--- config.mk ---
export PLATFORM = asap7
export DESIGN_NAME = add_arbiter
export DESIGN_NICKNAME = d
export VERILOG_FILES = /design/src/rtl/add_arb_pkg.sv /design/src/rtl/add_arbiter_rr_pick.sv /design/src/rtl/add_arbiter.sv
export SDC_FILE = /design/constraint.sdc
export NUM_CORES = 1
export LEC_CHECK = 0
export ABC_AREA = 1
export BUFFER_PORTS_ARGS = -buffer_cell BUFx4_ASAP7_75t_R
export CAP_MARGIN = 25
export CORE_UTILIZATION = 53
export CORNER = TC
export CTS_CLUSTER_SIZE = 30
export DETAILED_ROUTE_END_ITERATION = 7
export PLACE_DENSITY = 0.91
export SETUP_SLACK_MARGIN = 40.0
export SYNTH_ARGS = -nofsm -noshare
export SYNTH_HDL_FRONTEND = slang
export SYNTH_SLANG_ARGS = --single-unit
--- constraint.sdc ---
# times in ps, capacitances in fF
create_clock -name clk -period 441 [get_ports clk]
set_input_delay 22.05 -clock clk [delete_from_list [all_inputs] [get_ports clk]]
set_output_delay 22.05 -clock clk [all_outputs]
set_load 2 [all_outputs]
--- src/rtl/add_arb_pkg.sv ---
// add_arb_pkg: shared constants, id-width helper and tag type for the adder arbiter.
package add_arb_pkg;
  localparam int N_REQ_DEF = 4;
  localparam int DW_DEF = 8;
  localparam int ADD_LAT_DEF = 1;
  localparam int ID_MAX_W = 3;
  function automatic int idw(input int n);
    return (n <= 2) ? 1 : $clog2(n);
  endfunction
  typedef struct packed {
    logic                valid;
    logic [ID_MAX_W-1:0] id;
  } tag_t;
endpackage

--- src/rtl/add_arbiter_rr_pick.sv ---
// rr_pick: combinational round-robin picker, first eligible at or after ptr.
module rr_pick #(
  parameter int N = 4,
  parameter int IW = 2
) (
  input  logic [N-1:0]  elig_i,
  input  logic [IW-1:0] ptr_i,
  output logic [N-1:0]  grant_o,
  output logic [IW-1:0] idx_o,
  output logic          any_o
);
  logic [IW:0] s;
  always_comb begin
    grant_o = '0;
    idx_o = '0;
    any_o = 1'b0;
    s = '0;
    for (int k = 0; k < N; k++) begin
      s = {1'b0, ptr_i} + (IW+1)'(k);
      if (s >= (IW+1)'(N)) s = s - (IW+1)'(N);
      if (!any_o && elig_i[s[IW-1:0]]) begin
        any_o = 1'b1;
        grant_o[s[IW-1:0]] = 1'b1;
        idx_o = s[IW-1:0];
      end
    end
  end
endmodule

--- src/rtl/add_arbiter.sv ---
// add_arbiter: round-robin sharing of one fixed-latency adder among N_REQ requesters,
// with a tag pipeline routing each sum back to its owner's result register.
module add_arbiter
  import add_arb_pkg::*;
#(
  parameter int N_REQ = N_REQ_DEF,
  parameter int DW = DW_DEF,
  parameter int ADD_LAT = ADD_LAT_DEF
) (
  input  logic                      clk,
  input  logic                      rst_n,
  input  logic [N_REQ-1:0]          req_valid,
  output logic [N_REQ-1:0]          req_ready,
  input  logic [N_REQ*DW-1:0]       req_a,
  input  logic [N_REQ*DW-1:0]       req_b,
  output logic [N_REQ-1:0]          rsp_valid,
  input  logic [N_REQ-1:0]          rsp_ready,
  output logic [N_REQ*(DW+1)-1:0]   rsp_c,
  output logic [DW-1:0]             add_a,
  output logic [DW-1:0]             add_b,
  output logic                      add_valid_in,
  input  logic [DW:0]               add_c,
  input  logic                      add_valid_out,
  output logic                      proto_err
);
  localparam int IW = idw(N_REQ);
  localparam int CW = DW + 1;
  logic [IW-1:0] ptr_q, ptr_d, gnt_idx;
  logic [N_REQ-1:0] inflight_q, inflight_d, rsp_valid_q, rsp_valid_d, elig, gnt, cap;
  logic [N_REQ*CW-1:0] rsp_c_q;
  tag_t tag_q [ADD_LAT];
  tag_t tag_in, tag_out;
  logic [2:0] win_q;
  logic gnt_any, proto_err_q, proto_err_d, mismatch;
  // Grants are held off while reset is asserted so outputs show their reset values.
  assign elig = req_valid & ~(inflight_q | rsp_valid_q) & {N_REQ{rst_n}};
  rr_pick #(.N(N_REQ), .IW(IW)) u_pick (
    .elig_i (elig),
    .ptr_i  (ptr_q),
    .grant_o(gnt),
    .idx_o  (gnt_idx),
    .any_o  (gnt_any)
  );
  always_comb begin
    req_ready = gnt;
    add_valid_in = gnt_any;
    add_a = gnt_any ? req_a[int'(gnt_idx)*DW +: DW] : '0;
    add_b = gnt_any ? req_b[int'(gnt_idx)*DW +: DW] : '0;
    tag_in = gnt_any ? {1'b1, ID_MAX_W'(gnt_idx)} : '0;
    tag_out = tag_q[ADD_LAT-1];
    cap = tag_out.valid ? (N_REQ'(1) << tag_out.id) : '0;
    ptr_d = gnt_any ? ((int'(gnt_idx) == N_REQ - 1) ? '0 : gnt_idx + 1'b1) : ptr_q;
    inflight_d = (inflight_q | gnt) & ~cap;
    rsp_valid_d = (rsp_valid_q & ~rsp_ready) | cap;
    // A stray adder strobe right after reset belongs to a discarded operation.
    mismatch = (add_valid_out != tag_out.valid) & ~(|win_q & ~tag_out.valid);
    proto_err_d = proto_err_q | mismatch;
  end
  always_ff @(posedge clk or negedge rst_n) begin
    if (!rst_n) begin
      ptr_q <= '0;
      inflight_q <= '0;
      rsp_valid_q <= '0;
      rsp_c_q <= '0;
      proto_err_q <= 1'b0;
      win_q <= 3'(ADD_LAT);
      for (int k = 0; k < ADD_LAT; k++) tag_q[k] <= '0;
    end else begin
      ptr_q <= ptr_d;
      inflight_q <= inflight_d;
      rsp_valid_q <= rsp_valid_d;
      proto_err_q <= proto_err_d;
      win_q <= win_q - {2'b0, |win_q};
      tag_q[0] <= tag_in;
      for (int k = 1; k < ADD_LAT; k++) tag_q[k] <= tag_q[k-1];
      if (tag_out.valid) rsp_c_q[int'(tag_out.id)*CW +: CW] <= add_c;
    end
  end
  assign rsp_valid = rsp_valid_q;
  assign rsp_c = rsp_c_q;
  assign proto_err = proto_err_q;
endmodule

==> reports/summary.txt, run 1 <==
Outcome -> finished, violations left
Failing checks -> setup timing
Setup ws final -> -13.5 ps
Final hold viol count -> 0
Critical path buffer and inverter count -> 4
Tmin final -> 454 ps
Vias in the first global route -> 4,904
Reg clk slew, reported paths -> 46 ps
Yosys top cell area share -> 35.0%
Final Slew Violations -> 0
Crit start category -> register
Cells after synthesis -> 492
Via total after detailed routing -> 4,997
Non-filler cells, final -> 821
DR DRC count -> 0
M2 wire length -> 444 um
Crit path largest cell delay -> 81 ps
Most common flop cell mapped by yosys -> DFFASRHQNx1
CP delay by family, top -> buffers and inverters
Die Wd -> 12.4 um
Skew-Pair Late Insertion Delay -> 59 ps
First-pass GRT wire length -> 2.38 mm
M3 WL -> 757 um
RePlAce Congestion -> 0.578
WL final -> 1.49 mm
FMAX -> 2.20 GHz
Crit Reg-Reg Startpoint -> ptr_q[0]
Area growth, synth to finish -> 45.3%
GRT Overall Usage -> 12.0%
Fin crit share -> 103%
Critical Path Fanout Max -> 17
Worst-Margin Slew -> 189 ps
Most frequent cells in the layout -> BUFx4, INVx1, NOR2x1
Routed length on M4 -> 254 um
Die height -> 12.4 um
Setup crit end kind -> output pin
Largest area contributor in the netlist -> DFFASRHQNx1
Cts bufs inserted -> 5
Mean post-synth cell area -> 0.117 um^2
RSZ-0062 raised after global routing -> true
Synth top area cells -> DFFASRHQNx1, AOI21x1, NOR2x1
Synth cell types -> 30
I/O pin cnt -> 146
Synth warnings -> 1
Crit. Startpoint -> ptr_q[0]
Initial DRC count -> 60
Max Cap Violations -> 0
Drt first pass iters -> 4
Reg2Reg Setup Slack -> 79 ps
H-tree depth -> 2
Die ar. -> 154 um^2
Worst Path Arrival -> 432 ps
Worst hold slack -> 1.82 ps
Antenna cells -> 0
Fin nets -> 829
Clock Path Buffers -> 2
CTS tree -> built
Cell Rows -> 38
Most common cell after layout, fill and taps aside -> BUFx4
Placed insts -> 750
Core Region -> 106 um^2
Worst path required time -> 419 ps
Synth Cell Area -> 57.4 um^2
Total global routing overflow -> 0
Min-Delay Startpoint -> add_valid_out
Post-route antenna net violation count -> 0
Crit-path slowest cell -> DFFASRHQNx1
Hold WC Path Type -> input port to register
Post-DP HPWL -> 1.04 mm
Slew HR -> 40.8%
CP cell instances -> XOR2x2 -> INVx2 -> AND3x1 -> NOR2x1 -> INVx2 -> AOI21x1 -> OAI21x1 -> BUFx10 -> NOR2x1 -> OAI21x1 -> AOI21x1 -> BUFx4
CTS root buf -> BUFx2
Final-layout fill cell count -> 470
Port Buffers -> 145
Ys async rst share -> 100%
Seq/Total Area, Yosys -> 35.0%
Count of final setup violators -> 16
Post-detailed-route wirelength per cell -> 1.81 um
Share of cells above drive strength 1 -> 34.1%
Critical path class -> register to output pin
DR vias/cell -> 6.09
Largest net degree at the start of global routing -> 52
Starting Density -> 54.0%
TritonCTS Sinks -> 53
Final clock skew -> 6.23 ps
Yosys reg bits -> 53
-- state kept, by name, indices dropped and copies added, names as in the netlist --
register    flops
rsp_c          36
inflight_q      4
rsp_valid       4
tag_out         3
win_q           3
ptr_q           2
proto_err       1
-- cells in the mapped netlist (2+ instances only) --
cell type / number
BUFx2: 15
AND3x1: 9
AND2x2: 5
AOI21x1: 61
AO21x1: 45
BUFx4f: 3
INVx1: 127
AND4x1: 2
NAND2x1: 17
OR3x1: 2
BUFx6f: 3
DFFASRHQNx1: 53
NAND2x2: 4
NOR2x2: 6
INVx3: 2
OAI21x1: 49
NOR2x1: 75
BUFx3: 2
-- layout make-up --
type,count,area (um^2),share of cell area [%]
Tap cell,76,2.22,2.66
Clock buffer,6,0.539,0.646
Inverter,130,5.85,7.01
Clock inverter,1,0.0875,0.105
Timing Repair Buffer,218,22.9,27.4
Sequential cell,53,20.1,24.1
Multi-Input combinational cell,284,29.5,35.3
Tie cell,53,2.32,2.78
-- cells by family after synthesis --
group / share of synthesized area (%)
and+or+nand+nor: 20.6
xor gates and xnor gates: 0.279
DFF: 35.0
AOI/OAI and AO/OA: 30.0
other: 0.0762
buffers and inverters: 14.1
-- what timing repair did --
action / 4_1_cts / 5_1_grt
gates cloned: 6 / 0
hold buffers: 18 / 7
setup buffers: 29 / 4
endpoints found under the hold margin: 43 / 17
gates resized for setup: 33 / 24
pin swaps: 11 / 19
endpoints found under the setup margin: 21 / 21
-- path summary, 6_finish.rpt --
check / to / cells after the start
setup / recovery: add_b[5] / 12
hold / removal: proto_err / 4
setup reg to reg: inflight_q[3] / 13
hold reg to reg: inflight_q[3] / 1
max in group asynchronous: win_q[0] / 4
min in group asynchronous: inflight_q[0] / 4
-- stage by stage --
stage                     setup WS (ps)  setup TNS, ps  instance area, um^2  utilization [%]
after floorplan                    69.1              0                 59.7                -
after global placement             26.8              0                 75.4             70.8
after detailed placement           18.0              0                 75.4             70.8
after CTS                         -5.75          -46.5                 82.0             77.0
after global routing              -29.0           -410                 83.5             78.5
final                             -13.5           -150                 83.5             78.5
-- worst register-to-register path: stages, from the launching register on --
cell and delay [ps]:
DFFASRHQNx1 81, BUFx3 31, INVx4 13, OAI21x1 19, AOI21x1 23, BUFx3 23, BUFx3 16, OAI21x1 10
OAI21x1 21, NAND2x2 22, BUFx6f 30, AO21x1 27, BUFx3 20, AOI21x1 11
-- metal layers --
metal | vias to the layer above | global-route usage [%] | part of all wire (%)
M2 | 2620 | 23.9 | 30
M7 | - | 0 | 0
M6 | 0 | 0 | 0
M5 | 0 | 2.01 | 2.2
M3 | 386 | 25.3 | 51
M4 | 39 | 7.29 | 17
M1 | 1952 | - | -
Power of run 1 is left out: the tool's default activity adds up to more than one toggle a clock period on the data nets, which glitch-free logic cannot reach.
==> run 2: changes to the inputs <==
--- a/config.mk
+++ b/config.mk
@@ -14,6 +14,7 @@
 export DETAILED_ROUTE_END_ITERATION = 7
 export PLACE_DENSITY = 0.91
 export SETUP_SLACK_MARGIN = 40.0
+export SKIP_LAST_GASP = 1
 export SYNTH_ARGS = -nofsm -noshare
 export SYNTH_HDL_FRONTEND = slang
 export SYNTH_SLANG_ARGS = --single-unit
==> reports/summary.txt, run 2 (synthesis gave the netlist of run 1 again) <==
Total global routing overflow -> 0 (unchanged)
Setup ws final -> -13.5 ps (-0.0160 ps)
Skew-Pair Late Insertion Delay -> 60 ps (about the same)
Final clock skew -> 5.97 ps (-0.257 ps)
Die ar. -> 154 um^2 (unchanged)
I/O pin cnt -> 146 (unchanged)
Count of final setup violators -> 18 (+2)
RSZ-0062 raised after global routing -> true
Starting Density -> 54.0% (unchanged)
Die Wd -> 12.4 um (unchanged)
Grt M4 use -> 7.39% (+0.11 points)
WL final -> 1.48 mm (-0.67%)
TritonCTS Sinks -> 53 (unchanged)
Reg clk slew, reported paths -> 46 ps (about the same)
Slew HR -> 40.8% (about the same)
Reg2Reg Setup Slack -> 62 ps (-17 ps)
Max Cap Violations -> 0 (unchanged)
CTS root buf -> BUFx2
Setup crit end kind -> output pin
Crit-path slowest cell -> DFFASRHQNx1
Die height -> 12.4 um (unchanged)
Most frequent cells in the layout -> BUFx4, INVx1, NOR2x1
Cts bufs inserted -> 5 (unchanged)
Cell Rows -> 38 (unchanged)
Worst path most repeated cell -> AOI21x1
Post-DP HPWL -> 1.04 mm (unchanged)
Area growth, synth to finish -> 44.8%
Worst-Margin Slew -> 189 ps (-0.106 ps)
Port Buffers -> 145 (unchanged)
Tmin final -> 455 ps (+0.0160 ps)
Antenna cells -> 0 (unchanged)
GRT busiest layer -> M3
CTS tree -> built
Share of cells above drive strength 1 -> 33.9% (-0.23 points)
Failing checks -> setup timing
Crit path largest cell delay -> 81 ps (about the same)
First-pass GRT wire length -> 2.38 mm (+0.13%)
Fin nets -> 831 (+0.24%)
DR vias/cell -> 6.07 (-0.26%)
GRT Overall Usage -> 12.0% (unchanged)
M2 Usage GRT -> 23.8% (-0.15 points)
Post-route antenna net violation count -> 0 (unchanged)
Critical path class -> register to output pin
Critical Path Fanout Max -> 9 (-8)
Final hold viol count -> 0 (unchanged)
Final Slew Violations -> 0 (unchanged)
Core Region -> 106 um^2 (unchanged)
Largest register FFs -> 36 (unchanged)
Worst hold slack -> 1.48 ps (-0.342 ps)
Initial DRC count -> 74 (+23%)
RePlAce Congestion -> 0.578 (unchanged)
H-tree depth -> 2 (unchanged)
FMAX -> 2.20 GHz (about the same)
Drt first pass iters -> 4 (unchanged)
CP cell instances -> XOR2x2 -> INVx2 -> AOI21x1 -> NOR2x2 -> NOR2x2 -> AOI21x1 -> OAI21x1 -> BUFx6f -> BUFx6f -> NOR2x1 -> OAI21x1 -> AOI21x1 -> BUFx4
Post-detailed-route wirelength per cell -> 1.80 um (-0.91%)
Clock Path Buffers -> 2 (unchanged)
Largest net degree at the start of global routing -> 52 (unchanged)
Most common cell after layout, fill and taps aside -> BUFx4
DR DRC count -> 0 (unchanged)
Via total after detailed routing -> 4,996 (-0.020%)
Outcome -> finished, violations left
Crit start category -> register
Grt M3 use -> 25.2% (-0.040 points)
Worst Path Arrival -> 432 ps (about the same)
Vias in the first global route -> 4,917 (+0.27%)
Worst path required time -> 419 ps (about the same)
Hold WC Path Type -> input port to register
Fin crit share -> 103% (about the same)
## run 2: cell types whose count changed in the layout (fill, tap and decap cells not counted), sizes merged
cell	before	now
BUF	224	226
## run 2: through the flow
stage	setup WS, ps	utilization (%)	TNS, ps	instances	instance area, um^2
floorplan	69.1	-	0	544	59.7
global placement	26.8	70.8	0	750	75.4
detailed placement	18.0	70.8	0	750	75.4
CTS	-5.86	76.9	-58.7	810	81.8
global route	-27.9	78.2	-416	823	83.1
finish	-13.5	78.2	-158	823	83.1
## run 2: path summary, 6_finish.rpt
kind,end,depth (start not counted),start
min reg2reg,inflight_q[3],1,inflight_q[3]
min in group asynchronous,inflight_q[0],4,rst_n
min,rsp_valid[0],4,rsp_ready[0]
max,add_b[5],13,ptr_q[0]
max reg2reg,inflight_q[2],13,ptr_q[0]
max in group asynchronous,win_q[0],4,rst_n
## run 2: repair_timing
item | in CTS | in global routing
hold endpoints to repair | 43 | 17
hold buffers | 18 | 7
gates cloned | 6 | 0
setup buffers | 29 | 6
pin swaps | 11 | 27
gates resized for setup | 28 | 18
endpoints found under the setup margin | 21 | 21
## run 2: routing by layer
layer | routed length (um) | part of all wire (%) | vias up
M2 | 437 | 30 | 2610
M5 | 37 | 2.5 | 0
M1 | - | - | 1956
M6 | 0 | 0 | 0
M4 | 250 | 17 | 48
M7 | 0 | 0 | -
M3 | 754 | 51 | 382
## run 2: critical path: cells and delay by family (launching register included)
family,cells,cell delay (ps)
AOI/OAI and AO/OA,5,89
xor gates and xnor gates,1,50
buffers and inverters,4,86
DFF,1,81
and+or+nand+nor,3,62
## run 2: final cells by class
| cell class | instances | area, um^2 |
|---|---|---|
| clock buffer | 6 | 0.539 |
| clock inverter | 1 | 0.0875 |
| fill | 485 | 23.2 |
| inverter | 130 | 5.80 |
| multi-input combinational | 284 | 29.4 |
| sequential | 53 | 20.1 |
| tap | 76 | 2.22 |
| tie | 53 | 2.32 |
| timing repair buffer | 220 | 22.7 |
Power of run 2 is left out for the same reason.
==> run 3: changes to the inputs <==
--- a/config.mk
+++ b/config.mk
@@ -8,7 +8,9 @@
 export ABC_AREA = 1
 export BUFFER_PORTS_ARGS = -buffer_cell BUFx4_ASAP7_75t_R
 export CAP_MARGIN = 25
-export CORE_UTILIZATION = 53
+export CELL_PAD_IN_SITES_DETAIL_PLACEMENT = 1
+export CELL_PAD_IN_SITES_GLOBAL_PLACEMENT = 2
+export CORE_UTILIZATION = 32
 export CORNER = TC
 export CTS_CLUSTER_SIZE = 30
 export DETAILED_ROUTE_END_ITERATION = 7
==> reports/summary.txt, run 3 (synthesis gave the netlist of run 1 again) <==
DR DRC count -> 0 (unchanged)
Largest net degree at the start of global routing -> 47 (-9.6%)
Cell Rows -> 49 (+29%)
Share of cells above drive strength 1 -> 36.7% (+2.9 points)
RePlAce Congestion -> 0.556 (-3.7%)
DR vias/cell -> 5.83 (-3.9%)
Critical path class -> register to output pin
Routed length on M4 -> 214 um (-14%)
Total global routing overflow -> 0 (unchanged)
Crit. Startpoint -> ptr_q[0]
Crit-path slowest cell -> DFFASRHQNx1
Reg clk slew, reported paths -> 31 ps (-16 ps)
Initial DRC count -> 77 (+4.1%)
Final clock skew -> 4.64 ps (-1.33 ps)
Clock Path Buffers -> 2 (unchanged)
Core Region -> 176 um^2 (+66%)
Max Cap Violations -> 0 (unchanged)
Fin nets -> 826 (-0.60%)
Grt M3 use -> 17.6% (-7.6 points)
TritonCTS Sinks -> 53 (unchanged)
CTS root buf -> BUFx4
Most common cell after layout, fill and taps aside -> BUFx4
Final hold viol count -> 0 (unchanged)
Port Buffers -> 145 (unchanged)
Die height -> 15.4 um (+24%)
H-tree depth -> 2 (unchanged)
Worst path required time -> 419 ps (about the same)
RR Endpoint -> ptr_q[1]
Cts bufs inserted -> 5 (unchanged)
DP Area -> 76.2 um^2 (+1.0%)
Hold WC Path Type -> input port to async pin
M3 WL -> 814 um (+8.0%)
Worst-Margin Slew -> 194 ps (+5.07 ps)
Failing checks -> setup timing
Outcome -> finished, violations left
Crit start category -> register
GRT Overall Usage -> 8.54% (-3.4 points)
Crit path largest cell delay -> 79 ps (-2 ps)
CP cell instances -> BUFx6f -> INVx6 -> BUFx6f -> OAI21x1 -> AOI21x1 -> NOR2x2 -> NOR2x2 -> AOI21x1 -> OAI21x1 -> BUFx6f -> BUFx6f -> NOR2x1 -> OAI21x1 -> AOI21x1 -> BUFx4f
Worst Path Arrival -> 437 ps (+5 ps)
Most frequent cells in the layout -> BUFx4, INVx1, AOI21x1
WL final -> 1.67 mm (+13%)
Post-route antenna net violation count -> 0 (unchanged)
Via total after detailed routing -> 4,905 (-1.8%)
Slew HR -> 39.2% (-1.6 points)
Reg2Reg Setup Slack -> 45 ps (-17 ps)
Die Wd -> 15.4 um (+24%)
Worst path most repeated cell -> BUFx6f
CTS tree -> built
Setup crit end kind -> output pin
Worst hold slack -> 1.84 ps (+0.365 ps)
Setup ws final -> -18.5 ps (-4.95 ps)
I/O pin cnt -> 146 (unchanged)
M2 wire length -> 606 um (+39%)
Final-layout fill cell count -> 1,274 (+160%)
Vias in the first global route -> 5,061 (+2.9%)
Drt first pass iters -> 3 (-1)
Grt M4 use -> 4.83% (-2.6 points)
Starting Density -> 32.5% (-21 points)
Final Instance Area -> 86.4 um^2 (+3.9%)
Critical Path Fanout Max -> 5 (-4)
FMAX -> 2.18 GHz (-1.1%)
Non-filler cells, final -> 841 (+2.2%)
Worst Reg-to-Reg Cells -> 15 (+2)
Largest register FFs -> 36 (unchanged)
Post-DP HPWL -> 1.22 mm (+17%)
GRT busiest layer -> M2
Tmin final -> 459 ps (+4.95 ps)
Antenna cells -> 0 (unchanged)
M2 Usage GRT -> 17.8% (-6.0 points)
Skew-Pair Late Insertion Delay -> 60 ps (about the same)
Crit Reg-Reg Startpoint -> ptr_q[0]
Die ar. -> 237 um^2 (+54%)
Final Slew Violations -> 0 (unchanged)
Final core utilization -> 49.0% (-29 points)
RSZ-0062 raised after global routing -> true
Post-detailed-route wirelength per cell -> 1.99 um (+10%)
Area growth, synth to finish -> 50.5%
Crit path to -> add_a[4]
First-pass GRT wire length -> 2.68 mm (+12%)
Placed insts -> 773 (+3.1%)
Count of final setup violators -> 16 (-2)
Fin crit share -> 104% (+1.1 points)
-- run 3: layer usage --
| layer | up-vias | share of wire [%] |
|---|---|---|
| M5 | 0 | 2.1 |
| M4 | 41 | 13 |
| M2 | 2635 | 36 |
| M1 | 1947 | - |
| M3 | 282 | 49 |
| M6 | 0 | 0 |
| M7 | - | 0 |
-- run 3: final cells by class --
| class | instances | area (um^2) | share of cell area, % |
|---|---|---|---|
| Multi-Input combinational cell | 284 | 30.6 | 35.5 |
| Timing Repair Buffer | 215 | 23.6 | 27.3 |
| Sequential cell | 53 | 20.1 | 23.2 |
| Inverter | 130 | 5.85 | 6.76 |
| Tap cell | 98 | 2.86 | 3.31 |
| Tie cell | 53 | 2.32 | 2.68 |
| Clock buffer | 6 | 0.714 | 0.827 |
| Clock inverter | 2 | 0.394 | 0.455 |
-- run 3: how the worst min path moves through the flow --
| stage | slack [ps] | from | cells after the start | to |
|---|---|---|---|---|
| after floorplan | -5 | rst_n | 0 | win_q[0] |
| after global placement | 28 | rst_n | 1 | inflight_q[0] |
| after detailed placement | 28 | rst_n | 1 | inflight_q[0] |
| after CTS | 2 | rst_n | 3 | inflight_q[0] |
| after global routing | 1 | rst_n | 3 | inflight_q[0] |
| final | 2 | rst_n | 3 | inflight_q[0] |
-- run 3: through the flow --
step	worst slack (ps)	TNS (ps)
final	-18.5	-215
after global routing	-34.2	-488
after CTS	-12.4	-127
after detailed placement	15.1	0
after global placement	24.5	0
after floorplan	69.1	0
-- run 3: critical path: cells and delay by family (launching register included) --
| family | cells | cell delay (ps) |
|---|---|---|
| buffers and inverters | 6 | 129 |
| AOI/OAI and AO/OA | 6 | 103 |
| DFF | 1 | 79 |
| and+or+nand+nor | 3 | 60 |
-- run 3: what timing repair did --
action	CTS	global route
pin swaps	47	20
endpoints found under the hold margin	48	0
hold buffers	16	0
setup endpoints to repair	21	21
gates cloned	7	1
gates resized for setup	77	10
setup buffers	30	6
Power of run 3 is left out for the same reason.
